--- src/rtl/config_ctrl.sv ---
// config_ctrl: decodes FIFO command words into FIR coefficient writes and the fir_open enable.
module config_ctrl #(
  parameter int DATA_W   = 4,
  parameter int COEF_W   = 4,
  parameter int NUM_TAPS = 2,
  parameter int ADDR_W   = 1
) (
  input  logic                         clk,
  input  logic                         rstn,
  input  logic [DATA_W-1:0]            in,
  input  logic                         empty,
  output logic                         rd_en,
  output logic [NUM_TAPS*COEF_W-1:0]   coef,
  output logic                         fir_open,
  output logic                         coef_upd,
  output logic [ADDR_W-1:0]            upd_addr,
  output logic                         addr_err,
  output logic                         busy
);
  typedef enum logic {IDLE, WAIT_DATA} state_t;
  state_t state, state_d;
  logic [ADDR_W-1:0] pend_addr;
  logic [COEF_W-1:0] coef_r [NUM_TAPS];
  logic [1:0] op;
  logic wr, err, latch, open_d;
  assign op = in[DATA_W-1 -: 2];
  assign rd_en = ~empty;
  assign busy = state == WAIT_DATA;
  for (genvar k = 0; k < NUM_TAPS; k++) begin : g_pack
    assign coef[k*COEF_W +: COEF_W] = coef_r[k];
  end
  always_comb begin
    state_d = state;
    wr = 1'b0;
    err = 1'b0;
    latch = 1'b0;
    open_d = fir_open;
    if (!empty && state == IDLE) begin
      latch = op == 2'b01;
      state_d = latch ? WAIT_DATA : IDLE;
      open_d = op == 2'b10 ? 1'b1 : op == 2'b00 ? fir_open : 1'b0;
    end else if (!empty) begin
      // the data word is never opcode-decoded, whatever its top bits hold
      state_d = IDLE;
      wr = int'(pend_addr) < NUM_TAPS;
      err = !wr;
    end
  end
  always_ff @(posedge clk or negedge rstn) begin
    if (!rstn) begin
      state <= IDLE;
      fir_open <= 1'b0;
      coef_upd <= 1'b0;
      addr_err <= 1'b0;
      upd_addr <= '0;
      pend_addr <= '0;
      for (int i = 0; i < NUM_TAPS; i++) coef_r[i] <= '0;
    end else begin
      state <= state_d;
      fir_open <= open_d;
      coef_upd <= wr;
      addr_err <= err;
      if (latch) pend_addr <= in[ADDR_W-1:0];
      if (wr) upd_addr <= pend_addr;
      for (int i = 0; i < NUM_TAPS; i++)
        if (wr && int'(pend_addr) == i) coef_r[i] <= in[COEF_W-1:0];
    end
  end
endmodule
--- config.mk ---
export PLATFORM = asap7
export DESIGN_NAME = config_ctrl
export DESIGN_NICKNAME = d
export VERILOG_FILES = /design/src/rtl/config_ctrl.sv
export SDC_FILE = /design/constraint.sdc
export NUM_CORES = 1
export LEC_CHECK = 0
export BUFFER_PORTS_ARGS = -buffer_cell BUFx3_ASAP7_75t_R
export CAP_MARGIN = 20
export CORE_MARGIN = 1.5
export CORE_UTILIZATION = 25
export CORNER = BC
export DETAILED_ROUTE_END_ITERATION = 8
export GPL_TIMING_DRIVEN = 0
export PLACE_DENSITY = 0.55
export SYNTH_ARGS = -nofsm -noshare
export SYNTH_HDL_FRONTEND = slang
export SYNTH_SLANG_ARGS = --single-unit
--- constraint.sdc ---
# times in ps, capacitances in fF
create_clock -name clk -period 180 [get_ports clk]
set_input_delay 27 -clock clk [delete_from_list [all_inputs] [get_ports clk]]
set_output_delay 27 -clock clk [all_outputs]
set_load 1 [all_outputs]
Word-level counts from Yosys, hierarchy flattened
Index checks and enable logic that the tools add are counted.
Operators by class
  equal/unequal tests: 4
  mux-type cells: 8
  bitwise gates (word level): 3
  reduce and logical (&&, ||, !) cells: 6
Operators with widths (number)
  1-bit 2-to-1 mux: 8
  1-bit logical AND: 3
  1-bit NOT: 3
  2-bit by 1-bit == test with 1-bit output, second input constant: 1
  2-bit == test, second input constant: 1
  2-bit zero test: 1
  2-bit by 1-bit != test with 1-bit output, second input constant: 1
  2-bit != test, second input constant: 1
  2-bit AND reduction: 1
  1-bit zero test: 1
Storage, ports and cells
  register bits after elaboration: 13
  input port bits: 7
  output and inout port bits: 14

Logic depth before layout (Yosys ltp)
Gate-level depths: netlist of the first run.
  depth in word-level cells: 4
  mapped depth: 4
  depth with buffers taken out: 3

Worst setup path after synthesis of the first run
OpenSTA, ideal clock, no wires.
  kind: register -> register
  from: reg pend_addr
  to: reg coef_r (netlist bit coef[4])
  arrival: 120.1 ps
  slack: 45.3 ps
  stages on the path, launching flop included: 5
  path buffers: 1
  clock period less this slack: 134.7 ps
  path through: DFFASRHQNx1 > OR3x1 > BUFx6f > NAND2x1 > OA21x2
Between the ends
  cells in the longest elaborated chain, start to end: 1
RTL lines
  start: declaration: line 22  | logic [ADDR_W-1:0] pend_addr;
  start signal: assignment: line 63  | if (latch) pend_addr <= in[ADDR_W-1:0];
  1-bit logical AND: line 66  | if (wr && int'(pend_addr) == i) coef_r[i] <= in[COEF_W-1:0];
  end: declaration: line 23  | logic [COEF_W-1:0] coef_r [NUM_TAPS];
Every way passes these cells.
A chain may end at the register's enable or synchronous reset.

Final worst setup path of the first run
  from: reg state, in the netlist busy
  to: out busy
RTL lines
  start: declaration: line 21  | state_t state, state_d;
  start signal: assignment: line 59  | state <= state_d;
  end: declaration: line 18  | output logic busy
No word-level cell between the ends.

==> metrics.txt, run 1 <==
# TYPE chip_impl_metric gauge
chip_impl_info{name="outcome",value="complete, no violations"} 1
chip_impl_info{name="combinational_family_with_the_most_area_after_synthesis",value="simple AND/OR/NAND/NOR gates"} 1
chip_impl_metric{name="final_nets",unit=""} 104
chip_impl_metric{name="post_synth_xor_area_fraction",unit="%"} 0
chip_impl_metric{name="dieArea",unit="µm²"} 77.88
chip_impl_metric{name="power_density",unit="nW/µm²"} 29440
chip_impl_metric{name="cp_data_required_time",unit="ps"} 153
chip_impl_metric{name="worst_hold_slack",unit="ps"} 4.045
chip_impl_info{name="final_cell_mix",value="BUFx3_ASAP7_75t_R, INVx1_ASAP7_75t_R, DFFASRHQNx1_ASAP7_75t_R, TIEHIx1_ASAP7_75t_R, AO21x1_ASAP7_75t_R"} 1
chip_impl_metric{name="die_h",unit="µm"} 8.825
chip_impl_metric{name="initial_core_util",unit="%"} 25.90
chip_impl_metric{name="yosysWarnings",unit=""} 1
chip_impl_metric{name="drt_iter0_markers",unit=""} 10
chip_impl_metric{name="grt_remaining_overflow",unit=""} 0
chip_impl_metric{name="gp_routability_congestion",unit=""} 0.4540
chip_impl_metric{name="place_hpwl",unit="µm"} 137.9
chip_impl_info{name="tritoncts",value="done"} 1
chip_impl_metric{name="globalRouteTotalUtil",unit="%"} 3.028
chip_impl_metric{name="route.antenna.remaining_nets",unit=""} 0
chip_impl_metric{name="drcViolationCount",unit=""} 0
chip_impl_metric{name="routedWlPerCell",unit="µm"} 1.239
chip_impl_metric{name="fill_count",unit=""} 172
chip_impl_metric{name="synth.lib_cells_used.distinct",unit=""} 16
chip_impl_metric{name="timing.final.crit_period",unit="ps"} 153.8
chip_impl_metric{name="syn-mean-instance-area",unit="µm²"} 0.1414
chip_impl_metric{name="number_of_sinks_handled_by_clock_tree_synthesis",unit=""} 13
chip_impl_metric{name="critPathMaxFanout",unit=""} 5
chip_impl_metric{name="regArea",unit="µm²"} 4.928
chip_impl_metric{name="antenna_cells",unit=""} 0
chip_impl_metric{name="final_hold_viol_count",unit=""} 0
chip_impl_metric{name="cp.arrival",unit="ps"} 127
chip_impl_metric{name="clock_latency",unit="ps"} 30
chip_impl_metric{name="power_leakage",unit="nW"} 5.350
chip_impl_info{name="netlist.top_cell.by_area",value="DFFASRHQNx1_ASAP7_75t_R"} 1
chip_impl_metric{name="design.core.area",unit="µm²"} 32.76
chip_impl_metric{name="drive_above_1_share",unit="%"} 34.38
chip_impl_metric{name="cts_post_setup_buffers_inserted",unit=""} 0
chip_impl_metric{name="worst_pin_slew",unit="ps"} 44.80
chip_impl_metric{name="area_of_the_multi_input_gates",unit="µm²"} 2.537
chip_impl_metric{name="htree_num_levels",unit=""} 1
chip_impl_info{name="timing.critical_path.from_type",value="flop"} 1
chip_impl_metric{name="ioPinCount",unit=""} 21
chip_impl_metric{name="cts_max_path_buffers",unit=""} 2
chip_impl_metric{name="worst_slew_margin_rel",unit="%"} 86.00
chip_impl_metric{name="post_cts_resized",unit=""} 0
chip_impl_metric{name="synth_top_area_share",unit="%"} 58.08
chip_impl_metric{name="clk_pin_slew_worst_paths",unit="ps"} 17
chip_impl_metric{name="yosys.area_share.adder",unit="%"} 0
chip_impl_metric{name="port_buffers",unit=""} 19
chip_impl_metric{name="wire_length_of_the_first_global_routing_pass",unit="µm"} 287
chip_impl_metric{name="syn_area",unit="µm²"} 8.486
chip_impl_metric{name="largest_net_degree_at_the_start_of_global_routing",unit=""} 14
chip_impl_metric{name="via_count_of_the_first_global_routing_pass",unit=""} 616
chip_impl_metric{name="dieWidth",unit="µm"} 8.825
chip_impl_metric{name="vias",unit=""} 640
chip_impl_info{name="mostFrequentLayoutCell",value="BUFx3_ASAP7_75t_R"} 1
chip_impl_metric{name="period_share",unit="%"} 85.44
chip_impl_info{name="cp-end-kind",value="output pin"} 1
chip_impl_metric{name="synth_compound_area_share",unit="%"} 13.23
chip_impl_metric{name="report.final.setup_viol",unit=""} 0
chip_impl_metric{name="routed_via_density",unit=""} 4.638
chip_impl_metric{name="timing.max_cap.violations",unit=""} 0
chip_impl_info{name="grt_setup_unrepaired",value="no"} 1
chip_impl_metric{name="finalInstanceArea",unit="µm²"} 12.26
chip_impl_info{name="clock-root-buffer",value="BUFx2_ASAP7_75t_R"} 1
chip_impl_metric{name="row_count",unit=""} 21
chip_impl_metric{name="layout_skew",unit="ps"} 1.836
chip_impl_info{name="synth.top_cells.by_area",value="DFFASRHQNx1_ASAP7_75t_R, INVx1_ASAP7_75t_R, AO21x1_ASAP7_75t_R"} 1
chip_impl_metric{name="synth-seq-cells",unit=""} 13
chip_impl_metric{name="syn-instance-count",unit=""} 60
chip_impl_metric{name="synth_simple_gate_area_share",unit="%"} 16.67
chip_impl_info{name="min_path_type",value="input pin to async pin"} 1
chip_impl_metric{name="count_of_final_max_slew_check_failures",unit=""} 0
chip_impl_metric{name="ir_drop",unit="mV"} 12.63
chip_impl_metric{name="placedInstanceArea",unit="µm²"} 11.90
chip_impl_metric{name="clock.fmax",unit="MHz"} 6502
chip_impl_info{name="setup.worst_path.class",value="flop to output pin"} 1
chip_impl_metric{name="synth_seq_area_share",unit="%"} 58.08
chip_impl_metric{name="wl",unit="µm"} 171
chip_impl_metric{name="drt_pass1_iterations",unit=""} 2
chip_impl_metric{name="tritoncts.num_buffers",unit=""} 3
chip_impl_metric{name="sum_of_negative_setup_slack",unit="ps"} 0
chip_impl_metric{name="syn2layout_area_growth",unit="%"} 44.49
-- layout make-up --
| type | count | share of cell area (%) |
|---|---|---|
| Buffer | 2 | 1.784 |
| Tap cell | 42 | 9.988 |
| Sequential cell | 13 | 40.19 |
| Timing Repair Buffer | 20 | 14.15 |
| Multi-Input combinational cell | 27 | 20.69 |
| Tie cell | 14 | 4.994 |
| Inverter | 16 | 5.826 |
| Clock buffer | 4 | 2.378 |
-- through the flow --
step	instances	utilization [%]	total power, mW	worst slack [ps]
2_1_floorplan	72	-	0.2343	45.27
3_3_place_gp	133	36.32	0.2994	39.64
3_5_place_dp	133	36.32	0.3015	40.51
4_1_cts	138	37.43	0.3665	25.24
5_1_grt	138	37.43	0.3787	20.91
6_report	138	37.43	0.3610	26.21
-- kinds of logic (layout without fill, tap and decap cells) --
logic type	after synthesis	count (layout)
buffers and inverters	18	42
AO/OA/AOI/OAI	12	12
flip-flops	13	13
AND/OR/NAND/NOR	15	15
other	2	14
-- report_power, final --
group	switching (mW)	internal [mW]	leakage, nW
clock	0.0347	0.0295	0.174
combinational	0.0561	0.0791	3.68
sequential	0.0174	0.144	1.50
total	0.108	0.253	5.35
-- worst max-delay path: stages, from the launching register on --
cell,delay [ps]
DFFASRHQNx1_ASAP7_75t_R,57
INVx1_ASAP7_75t_R,22
BUFx3_ASAP7_75t_R,17
-- repair_timing --
action	in CTS	in global routing
hold buffers	1	0
hold endpoints to repair	13	0
endpoints found under the setup margin	0	0
-- final timing paths --
path,startpoint,end,slack [ps],cells after the start
setup / recovery,busy,busy,26,2
hold / removal,rstn,upd_addr,4,2
setup reg to reg,pend_addr,coef[4],37,4
hold reg to reg,coef[1],coef[1],48,2
max in group asynchronous,rstn,fir_open,164,2
min in group clk,in[1],coef[5],9,2
-- state kept, by name (all words and copies together), names as in the netlist --
name,cells
coef,8
busy,1
coef_upd,1
fir_open,1
pend_addr,1
upd_addr,1
-- cells in the mapped netlist --
| library cell | n |
|---|---|
| INVx1_ASAP7_75t_R | 15 |
| DFFASRHQNx1_ASAP7_75t_R | 13 |
| AO21x1_ASAP7_75t_R | 7 |
| AND3x1_ASAP7_75t_R | 5 |
| OA21x2_ASAP7_75t_R | 5 |
| NAND2x1_ASAP7_75t_R | 3 |
| NOR2x1_ASAP7_75t_R | 2 |
| OR3x1_ASAP7_75t_R | 2 |
| AND4x1_ASAP7_75t_R | 1 |
| BUFx2_ASAP7_75t_R | 1 |
| BUFx6f_ASAP7_75t_R | 1 |
| INVx2_ASAP7_75t_R | 1 |
| NOR2x2_ASAP7_75t_R | 1 |
| OR5x1_ASAP7_75t_R | 1 |
| TIEHIx1_ASAP7_75t_R | 1 |
| TIELOx1_ASAP7_75t_R | 1 |
-- per-layer routing --
metal / global-route usage [%] / routed length, µm / vias up
M2: 5.201 / 55 / 348
M6: 0 / 0 / 0
M3: 6.074 / 86 / 32
M4: 1.056 / 10 / 19
M5: 2.606 / 19 / 0
M7: 0 / 0 / -
M1: - / - / 241
Note: power is estimated with default switching activity, not from simulation.
==> run 2: changes to the inputs <==
Settings changed: ABC_AREA set to 1, GPL_ROUTABILITY_DRIVEN set to 0.
==> run 2 against run 1 <==
Against the previous run:
- synthesized cell count rose by 13%
- cell count rose by 8.0%
- via count fell by 3.9%
- total power rose by 6.6%
==> metrics.txt, run 2 <==
# TYPE chip_impl_metric gauge
chip_impl_metric{name="final_nets",unit=""} 111
chip_impl_metric{name="route.layer.m2.wl",unit="µm"} 73
chip_impl_metric{name="wire_length_of_the_first_global_routing_pass",unit="µm"} 277
chip_impl_metric{name="clock.fmax",unit="MHz"} 6890
chip_impl_info{name="synth_most_common_cell",value="INVx1_ASAP7_75t_R"} 1
chip_impl_metric{name="antenna_cells",unit=""} 0
chip_impl_metric{name="timing.final.crit_period",unit="ps"} 145.1
chip_impl_metric{name="synth_seq_area_share",unit="%"} 49.13
chip_impl_metric{name="worst_pin_slew",unit="ps"} 45.35
chip_impl_metric{name="design.core.area",unit="µm²"} 39.23
chip_impl_info{name="regToRegStartpoint",value="busy"} 1
chip_impl_info{name="critical_path.reg2reg.endpoint",value="upd_addr"} 1
chip_impl_metric{name="synth-seq-cells",unit=""} 13
chip_impl_metric{name="number_of_sinks_handled_by_clock_tree_synthesis",unit=""} 13
chip_impl_info{name="outcome",value="complete, no violations"} 1
chip_impl_metric{name="power_density",unit="nW/µm²"} 27810
chip_impl_metric{name="grt_remaining_overflow",unit=""} 0
chip_impl_info{name="mostFrequentLayoutCell",value="BUFx3_ASAP7_75t_R"} 1
chip_impl_metric{name="report.final.setup_viol",unit=""} 0
chip_impl_info{name="final_cell_mix",value="BUFx3_ASAP7_75t_R, INVx1_ASAP7_75t_R, DFFASRHQNx1_ASAP7_75t_R, TIEHIx1_ASAP7_75t_R"} 1
chip_impl_metric{name="tritoncts.num_buffers",unit=""} 3
chip_impl_metric{name="max_stage_delay",unit="ps"} 60
chip_impl_info{name="crit_path_start",value="busy"} 1
chip_impl_metric{name="cp_data_required_time",unit="ps"} 153
chip_impl_metric{name="drt_iter0_markers",unit=""} 23
chip_impl_metric{name="count_of_final_max_slew_check_failures",unit=""} 0
chip_impl_metric{name="cts_hold_repair.buffers",unit=""} 1
chip_impl_metric{name="worst-path-buf-inv",unit=""} 2
chip_impl_info{name="cpLargestDelayFamily",value="flip-flops"} 1
chip_impl_metric{name="wl",unit="µm"} 171
chip_impl_metric{name="route.antenna.remaining_nets",unit=""} 0
chip_impl_info{name="setup.worst_path.class",value="flop to output pin"} 1
chip_impl_info{name="timing.critical_path.from_type",value="flop"} 1
chip_impl_metric{name="syn_area",unit="µm²"} 10.03
chip_impl_metric{name="placedCellCount",unit=""} 144
chip_impl_metric{name="clk_pin_slew_worst_paths",unit="ps"} 18
chip_impl_metric{name="layout_skew",unit="ps"} 2.015
chip_impl_metric{name="syn-instance-count",unit=""} 68
chip_impl_info{name="routed.top_layer",value="M5"} 1
chip_impl_metric{name="routedWlPerCell",unit="µm"} 1.148
chip_impl_metric{name="drcViolationCount",unit=""} 0
chip_impl_info{name="synth.top_cells.by_area",value="DFFASRHQNx1_ASAP7_75t_R, NAND3x1_ASAP7_75t_R, OAI21x1_ASAP7_75t_R"} 1
chip_impl_metric{name="synth_top_area_share",unit="%"} 49.13
chip_impl_metric{name="post_cts_resized",unit=""} 0
chip_impl_metric{name="syn2layout_area_growth",unit="%"} 37.94
chip_impl_info{name="clock-root-buffer",value="BUFx2_ASAP7_75t_R"} 1
chip_impl_metric{name="timing.max_cap.violations",unit=""} 0
chip_impl_metric{name="synth-async-reset-ratio",unit="%"} 100.0
chip_impl_metric{name="drive_above_1_share",unit="%"} 31.07
chip_impl_metric{name="dieArea",unit="µm²"} 87.12
chip_impl_metric{name="timing.reg2reg.setup_slack",unit="ps"} 51
chip_impl_metric{name="combinationalPowerShare",unit="%"} 37.6
chip_impl_metric{name="power.sequential.fraction",unit="%"} 45.7
chip_impl_info{name="critPathCapture",value="busy"} 1
chip_impl_metric{name="power",unit="µW"} 384.8
chip_impl_metric{name="htree_num_levels",unit=""} 1
chip_impl_metric{name="m4_length",unit="µm"} 15
chip_impl_info{name="path_cells",value="INVx2 -> BUFx3"} 1
chip_impl_metric{name="sum_of_negative_setup_slack",unit="ps"} 0
chip_impl_info{name="synth_common_cells",value="INVx1_ASAP7_75t_R, DFFASRHQNx1_ASAP7_75t_R, NAND3x1_ASAP7_75t_R, OAI21x1_ASAP7_75t_R, NOR2x1_ASAP7_75t_R"} 1
chip_impl_metric{name="ioPinCount",unit=""} 21
chip_impl_info{name="grt_setup_unrepaired",value="no"} 1
chip_impl_metric{name="die_h",unit="µm"} 9.334
chip_impl_metric{name="yosysWarnings",unit=""} 1
chip_impl_metric{name="cts_max_path_buffers",unit=""} 2
chip_impl_metric{name="syn-mean-instance-area",unit="µm²"} 0.1475
chip_impl_metric{name="period_share",unit="%"} 80.63
chip_impl_metric{name="port_buffers",unit=""} 18
chip_impl_metric{name="switching_power",unit="µW"} 129.7
chip_impl_metric{name="final_core_utilization",unit="%"} 35.27
chip_impl_metric{name="power_leakage",unit="nW"} 5.962
chip_impl_metric{name="initial_core_util",unit="%"} 25.57
chip_impl_metric{name="finalInstanceArea",unit="µm²"} 13.84
chip_impl_metric{name="synth.lib_cells_used.distinct",unit=""} 17
chip_impl_metric{name="row_count",unit=""} 23
chip_impl_metric{name="worst_slew_margin_rel",unit="%"} 85.83
chip_impl_info{name="cp-end-kind",value="output pin"} 1
chip_impl_info{name="tritoncts",value="done"} 1
chip_impl_metric{name="final_hold_viol_count",unit=""} 0
chip_impl_metric{name="clock_latency",unit="ps"} 30
chip_impl_metric{name="cts_post_setup_buffers_inserted",unit=""} 0
chip_impl_metric{name="vias",unit=""} 615
chip_impl_info{name="critPathSlowestCell",value="DFFASRHQNx1_ASAP7_75t_R"} 1
chip_impl_metric{name="power.clock.fraction",unit="%"} 16.7
chip_impl_metric{name="critPathMaxFanout",unit=""} 4
chip_impl_info{name="synth_flop_cell",value="DFFASRHQNx1_ASAP7_75t_R"} 1
chip_impl_metric{name="largest_reg_flops",unit=""} 8
chip_impl_metric{name="cp.arrival",unit="ps"} 118
chip_impl_metric{name="place_hpwl",unit="µm"} 144.5
chip_impl_metric{name="largest_net_degree_at_the_start_of_global_routing",unit=""} 14
chip_impl_metric{name="via_count_of_the_first_global_routing_pass",unit=""} 594
chip_impl_metric{name="drt_pass1_iterations",unit=""} 3
chip_impl_metric{name="globalRouteTotalUtil",unit="%"} 2.478
chip_impl_metric{name="ir_drop",unit="mV"} 6.143
chip_impl_metric{name="dieWidth",unit="µm"} 9.334
chip_impl_metric{name="power.internal",unit="µW"} 255.1
chip_impl_metric{name="routed-wl-m3",unit="µm"} 76
chip_impl_metric{name="r2r.worst_path.cells",unit=""} 4
chip_impl_metric{name="routed_via_density",unit=""} 4.128
chip_impl_metric{name="final_cell_count_no_fill",unit=""} 149
chip_impl_info{name="min_path_type",value="input pin to async pin"} 1
chip_impl_metric{name="path_depth",unit=""} 2
chip_impl_metric{name="placedInstanceArea",unit="µm²"} 13.47
chip_impl_info{name="netlist.top_cell.by_area",value="DFFASRHQNx1_ASAP7_75t_R"} 1
chip_impl_metric{name="switching_share",unit="%"} 33.70
run 2: cell count changes after synthesis, moves of 2 or more:
cell | previous run | this run
NOR2x1_ASAP7_75t_R | 2 | 7
OAI21x1_ASAP7_75t_R | 0 | 9
NAND3x1_ASAP7_75t_R | 0 | 9
OR3x1_ASAP7_75t_R | 2 | 0
OA21x2_ASAP7_75t_R | 5 | 0
AND3x1_ASAP7_75t_R | 5 | 0
AO21x1_ASAP7_75t_R | 7 | 1
AND2x2_ASAP7_75t_R | 0 | 2
run 2: layout make-up:
type | count | area (µm²)
Fill cell | 213 | 25.40
Sequential cell | 13 | 4.928
Multi-Input combinational cell | 33 | 3.893
Timing Repair Buffer | 19 | 1.648
Tap cell | 46 | 1.341
Inverter | 16 | 0.7436
Tie cell | 14 | 0.6124
Buffer | 4 | 0.3791
Clock buffer | 4 | 0.2916
run 2: power by group through the flow:
stage	Combinational (mW)	Clock, mW	Sequential [mW]
floorplan	0.0792	0	0.177
global placement	0.147	0	0.179
detailed placement	0.148	0	0.180
CTS	0.148	0.0663	0.176
global route	0.154	0.0692	0.178
finish	0.145	0.0643	0.176
run 2: how the worst min path moves through the flow:
stage | depth (start not counted) | start | to | slack (ps)
after floorplan | 0 | rstn | busy | 10
after global placement | 1 | rstn | busy | 31
after detailed placement | 1 | rstn | fir_open | 31
after CTS | 2 | rstn | fir_open | 4
after global routing | 2 | rstn | busy | 4
final | 2 | rstn | busy | 3
run 2: metrics by stage:
step / hold WS, ps / worst slack [ps]
final: 2.758 / 34.86
after global routing: 4.185 / 30.17
after CTS: 3.951 / 34.03
after detailed placement: 31.04 / 54.25
after global placement: 31.35 / 55.75
after floorplan: 10.10 / 60.00
run 2: per-layer routing:
| layer | track usage (%) | vias to the layer above |
|---|---|---|
| M7 | 0 | - |
| M6 | 0 | 0 |
| M5 | 0.7729 | 0 |
| M4 | 1.677 | 9 |
| M3 | 4.337 | 25 |
| M2 | 5.432 | 324 |
| M1 | - | 257 |
run 2: worst register-to-register path: stages (launching register included):
cell,delay [ps]
DFFASRHQNx1_ASAP7_75t_R,60
NOR2x2_ASAP7_75t_R,15
BUFx6f_ASAP7_75t_R,20
NOR2x1_ASAP7_75t_R,12
NOR2x1_ASAP7_75t_R,8
run 2: cell families (layout without fill, tap and decap cells):
family	after synthesis	after routing	synth area share, %
compound gates	11	11	12.50
buf+inv	20	43	11.19
flops	13	13	49.13
other cells	2	14	0.8721
simple gates	22	22	26.31
==> run 3: changes to the inputs <==
Settings changed: ABC_AREA 1 to 0, PLACE_DENSITY 0.55 to 0.57.
Clock period 180 ps to 130 ps, I/O delays scaled along.
==> run 3 against run 2 <==
Against the previous run:
- die area is 11% lower
- largest cell class unchanged
- non-clock buffer count increased by 4
- via count grew 3.7%
- register-to-register slack worse by 58 ps
- core utilization grew 3.7 points
- total power is 33% higher
- sequential power grew 24%
- first-iteration DRC count is 96% lower
- the flow now finishes with violations (setup timing)
- sequential share of layout area rose by 3.0 points
- critical path depth increased by 2
- worst hold slack worse by 1.5 ps
- critical endpoint is now coef[5]
- clock skew fell by 0.61 ps
==> metrics.txt, run 3 (synthesis gave the netlist of run 1 again) <==
# TYPE chip_impl_metric gauge
chip_impl_info{name="min_path_type",value="input pin to flop"} 1
chip_impl_info{name="critical_path.reg2reg.endpoint",value="coef[5]"} 1
chip_impl_metric{name="die_h",unit="µm"} 8.825
chip_impl_info{name="final_cell_mix",value="BUFx3_ASAP7_75t_R, INVx1_ASAP7_75t_R, DFFASRHQNx1_ASAP7_75t_R, TIEHIx1_ASAP7_75t_R"} 1
chip_impl_metric{name="cp.arrival",unit="ps"} 155
chip_impl_metric{name="report.final.setup_viol",unit=""} 10
chip_impl_metric{name="period_share",unit="%"} 105.4
chip_impl_metric{name="count_of_final_max_slew_check_failures",unit=""} 0
chip_impl_metric{name="critPathMaxFanout",unit=""} 8
chip_impl_metric{name="drt_iter0_markers",unit=""} 1
chip_impl_metric{name="globalRouteTotalUtil",unit="%"} 2.920
chip_impl_metric{name="design.core.area",unit="µm²"} 32.76
chip_impl_metric{name="routed_via_density",unit=""} 4.462
chip_impl_metric{name="final_core_utilization",unit="%"} 38.94
chip_impl_metric{name="vias",unit=""} 638
chip_impl_info{name="grt_setup_unrepaired",value="yes"} 1
chip_impl_info{name="violations",value="setup timing"} 1
chip_impl_metric{name="worst_slew_margin_rel",unit="%"} 87.15
chip_impl_metric{name="port_buffers",unit=""} 19
chip_impl_metric{name="wire_length_of_the_first_global_routing_pass",unit="µm"} 283
chip_impl_metric{name="drive_above_1_share",unit="%"} 39.60
chip_impl_metric{name="row_count",unit=""} 21
chip_impl_metric{name="worst_pin_slew",unit="ps"} 41.10
chip_impl_metric{name="setup_slack",unit="ps"} -7.023
chip_impl_metric{name="timing.max_cap.violations",unit=""} 0
chip_impl_metric{name="drt_pass1_iterations",unit=""} 2
chip_impl_metric{name="largest_net_degree_at_the_start_of_global_routing",unit=""} 14
chip_impl_metric{name="final_nets",unit=""} 109
chip_impl_info{name="outcome",value="finished, violations left"} 1
chip_impl_metric{name="dieArea",unit="µm²"} 77.88
chip_impl_info{name="mostFrequentLayoutCell",value="BUFx3_ASAP7_75t_R"} 1
chip_impl_metric{name="tritoncts.num_buffers",unit=""} 3
chip_impl_metric{name="syn2layout_area_growth",unit="%"} 50.34
chip_impl_metric{name="power_leakage",unit="nW"} 5.804
chip_impl_metric{name="ioPinCount",unit=""} 21
chip_impl_metric{name="worst_hold_slack",unit="ps"} 1.290
chip_impl_metric{name="htree_num_levels",unit=""} 1
chip_impl_metric{name="power_density",unit="nW/µm²"} 39980
chip_impl_metric{name="routedWlPerCell",unit="µm"} 1.210
chip_impl_info{name="critPathCapture",value="coef[5]"} 1
chip_impl_metric{name="wl",unit="µm"} 173
chip_impl_metric{name="r2r.worst_path.cells",unit=""} 4
chip_impl_info{name="regToRegStartpoint",value="busy"} 1
chip_impl_metric{name="clock.fmax",unit="MHz"} 7298
chip_impl_metric{name="ir_drop",unit="mV"} 19.60
chip_impl_metric{name="final_hold_viol_count",unit=""} 0
chip_impl_info{name="tritoncts",value="done"} 1
chip_impl_metric{name="sum_of_negative_setup_slack",unit="ps"} -47.02
chip_impl_info{name="crit_path_start",value="busy"} 1
chip_impl_metric{name="layout_skew",unit="ps"} 1.401
chip_impl_metric{name="place_hpwl",unit="µm"} 135
chip_impl_info{name="timing.critical_path.from_type",value="flop"} 1
chip_impl_info{name="clock-root-buffer",value="BUFx2_ASAP7_75t_R"} 1
chip_impl_metric{name="drcViolationCount",unit=""} 0
chip_impl_info{name="cp-end-kind",value="flop"} 1
chip_impl_metric{name="dieWidth",unit="µm"} 8.825
chip_impl_metric{name="route.antenna.remaining_nets",unit=""} 0
chip_impl_metric{name="timing.final.crit_period",unit="ps"} 137.0
chip_impl_metric{name="number_of_sinks_handled_by_clock_tree_synthesis",unit=""} 13
chip_impl_metric{name="clk_pin_slew_worst_paths",unit="ps"} 17
chip_impl_metric{name="cp_data_required_time",unit="ps"} 148
chip_impl_metric{name="via_count_of_the_first_global_routing_pass",unit=""} 631
chip_impl_metric{name="antenna_cells",unit=""} 0
chip_impl_metric{name="grt_remaining_overflow",unit=""} 0
chip_impl_info{name="setup.worst_path.class",value="flop to flop"} 1
chip_impl_metric{name="initial_core_util",unit="%"} 25.90
chip_impl_metric{name="largest_reg_flops",unit=""} 8
chip_impl_metric{name="clock_latency",unit="ps"} 30
chip_impl_metric{name="cts_max_path_buffers",unit=""} 2
chip_impl_metric{name="timing.reg2reg.setup_slack",unit="ps"} -7
-- run 3: cell types whose count changed in the layout (fill, tap and decap cells not counted), moves of 4 or more --
cell                 delta
OAI21x1_ASAP7_75t_R     -9
NAND3x1_ASAP7_75t_R     -9
BUFx3_ASAP7_75t_R       +4
AO21x1_ASAP7_75t_R      +6
AND3x1_ASAP7_75t_R      +5
OA21x2_ASAP7_75t_R      +5
NOR2x1_ASAP7_75t_R      -5
-- run 3: per-stage QoR --
step | setup WS (ps) | power [mW] | area, µm² | std cells
6_report | -7.023 | 0.5100 | 12.76 | 143
4_1_cts | -5.787 | 0.5135 | 12.58 | 141
2_1_floorplan | -3.336 | 0.3244 | 9.010 | 72
5_1_grt | -9.946 | 0.5307 | 12.76 | 143
3_5_place_dp | -8.190 | 0.4156 | 11.90 | 133
3_3_place_gp | -7.563 | 0.4145 | 11.90 | 133
-- run 3: cell type report --
| cell class | instances | area (µm²) |
|---|---|---|
| plain buffers | 2 | 0.2187 |
| clock buffers | 4 | 0.2916 |
| fillers | 164 | 20.00 |
| inverters | 16 | 0.7290 |
| multi-input cells | 27 | 2.595 |
| flip-flops and latches | 13 | 4.928 |
| well taps | 42 | 1.225 |
| tie cells | 14 | 0.6124 |
| repair buffers | 25 | 2.158 |
-- run 3: worst min path at each step --
stage                     startpoint  endpoint  slack, ps  depth (start not counted)
after CTS                      in[1]   coef[5]        0.7                          2
after floorplan                 rstn      busy          3                          0
after global placement          rstn   coef[1]         24                          1
after detailed placement        rstn   coef[1]         24                          1
after global routing           in[1]   coef[5]       0.01                          2
final                          in[1]   coef[5]          1                          2
-- run 3: report_power, final --
| part | internal (mW) | total (mW) | switching (mW) |
|---|---|---|---|
| Sequential | 0.200 | 0.219 | 0.0192 |
| Clock | 0.0409 | 0.0894 | 0.0485 |
| Combinational | 0.117 | 0.202 | 0.0850 |
| Total | 0.357 | 0.510 | 0.153 |
-- run 3: metal layers --
metal | routed length (µm) | GRT usage, % | share of wire, % | vias up
M7 | 0 | 0 | 0 | -
M6 | 0 | 0 | 0 | 0
M1 | - | - | - | 251
M2 | 56 | 5.028 | 32 | 329
M3 | 85 | 6.074 | 49 | 40
M4 | 12 | 0.7920 | 6.9 | 18
M5 | 18 | 2.443 | 10 | 0
-- run 3: worst max-delay path, cell delays in order (launching register included) --
cell and delay [ps]:
DFFASRHQNx1_ASAP7_75t_R 55, OR3x1_ASAP7_75t_R 28, BUFx6f_ASAP7_75t_R 16, NAND2x1_ASAP7_75t_R 8
OA21x2_ASAP7_75t_R 16
-- run 3: timing repair --
action,CTS,global route
setup buffers,2,2
hold buffers,2,0
gates resized for setup,2,0
pin swaps,0,0
endpoints found under the hold margin,13,0
setup endpoints to repair,10,10
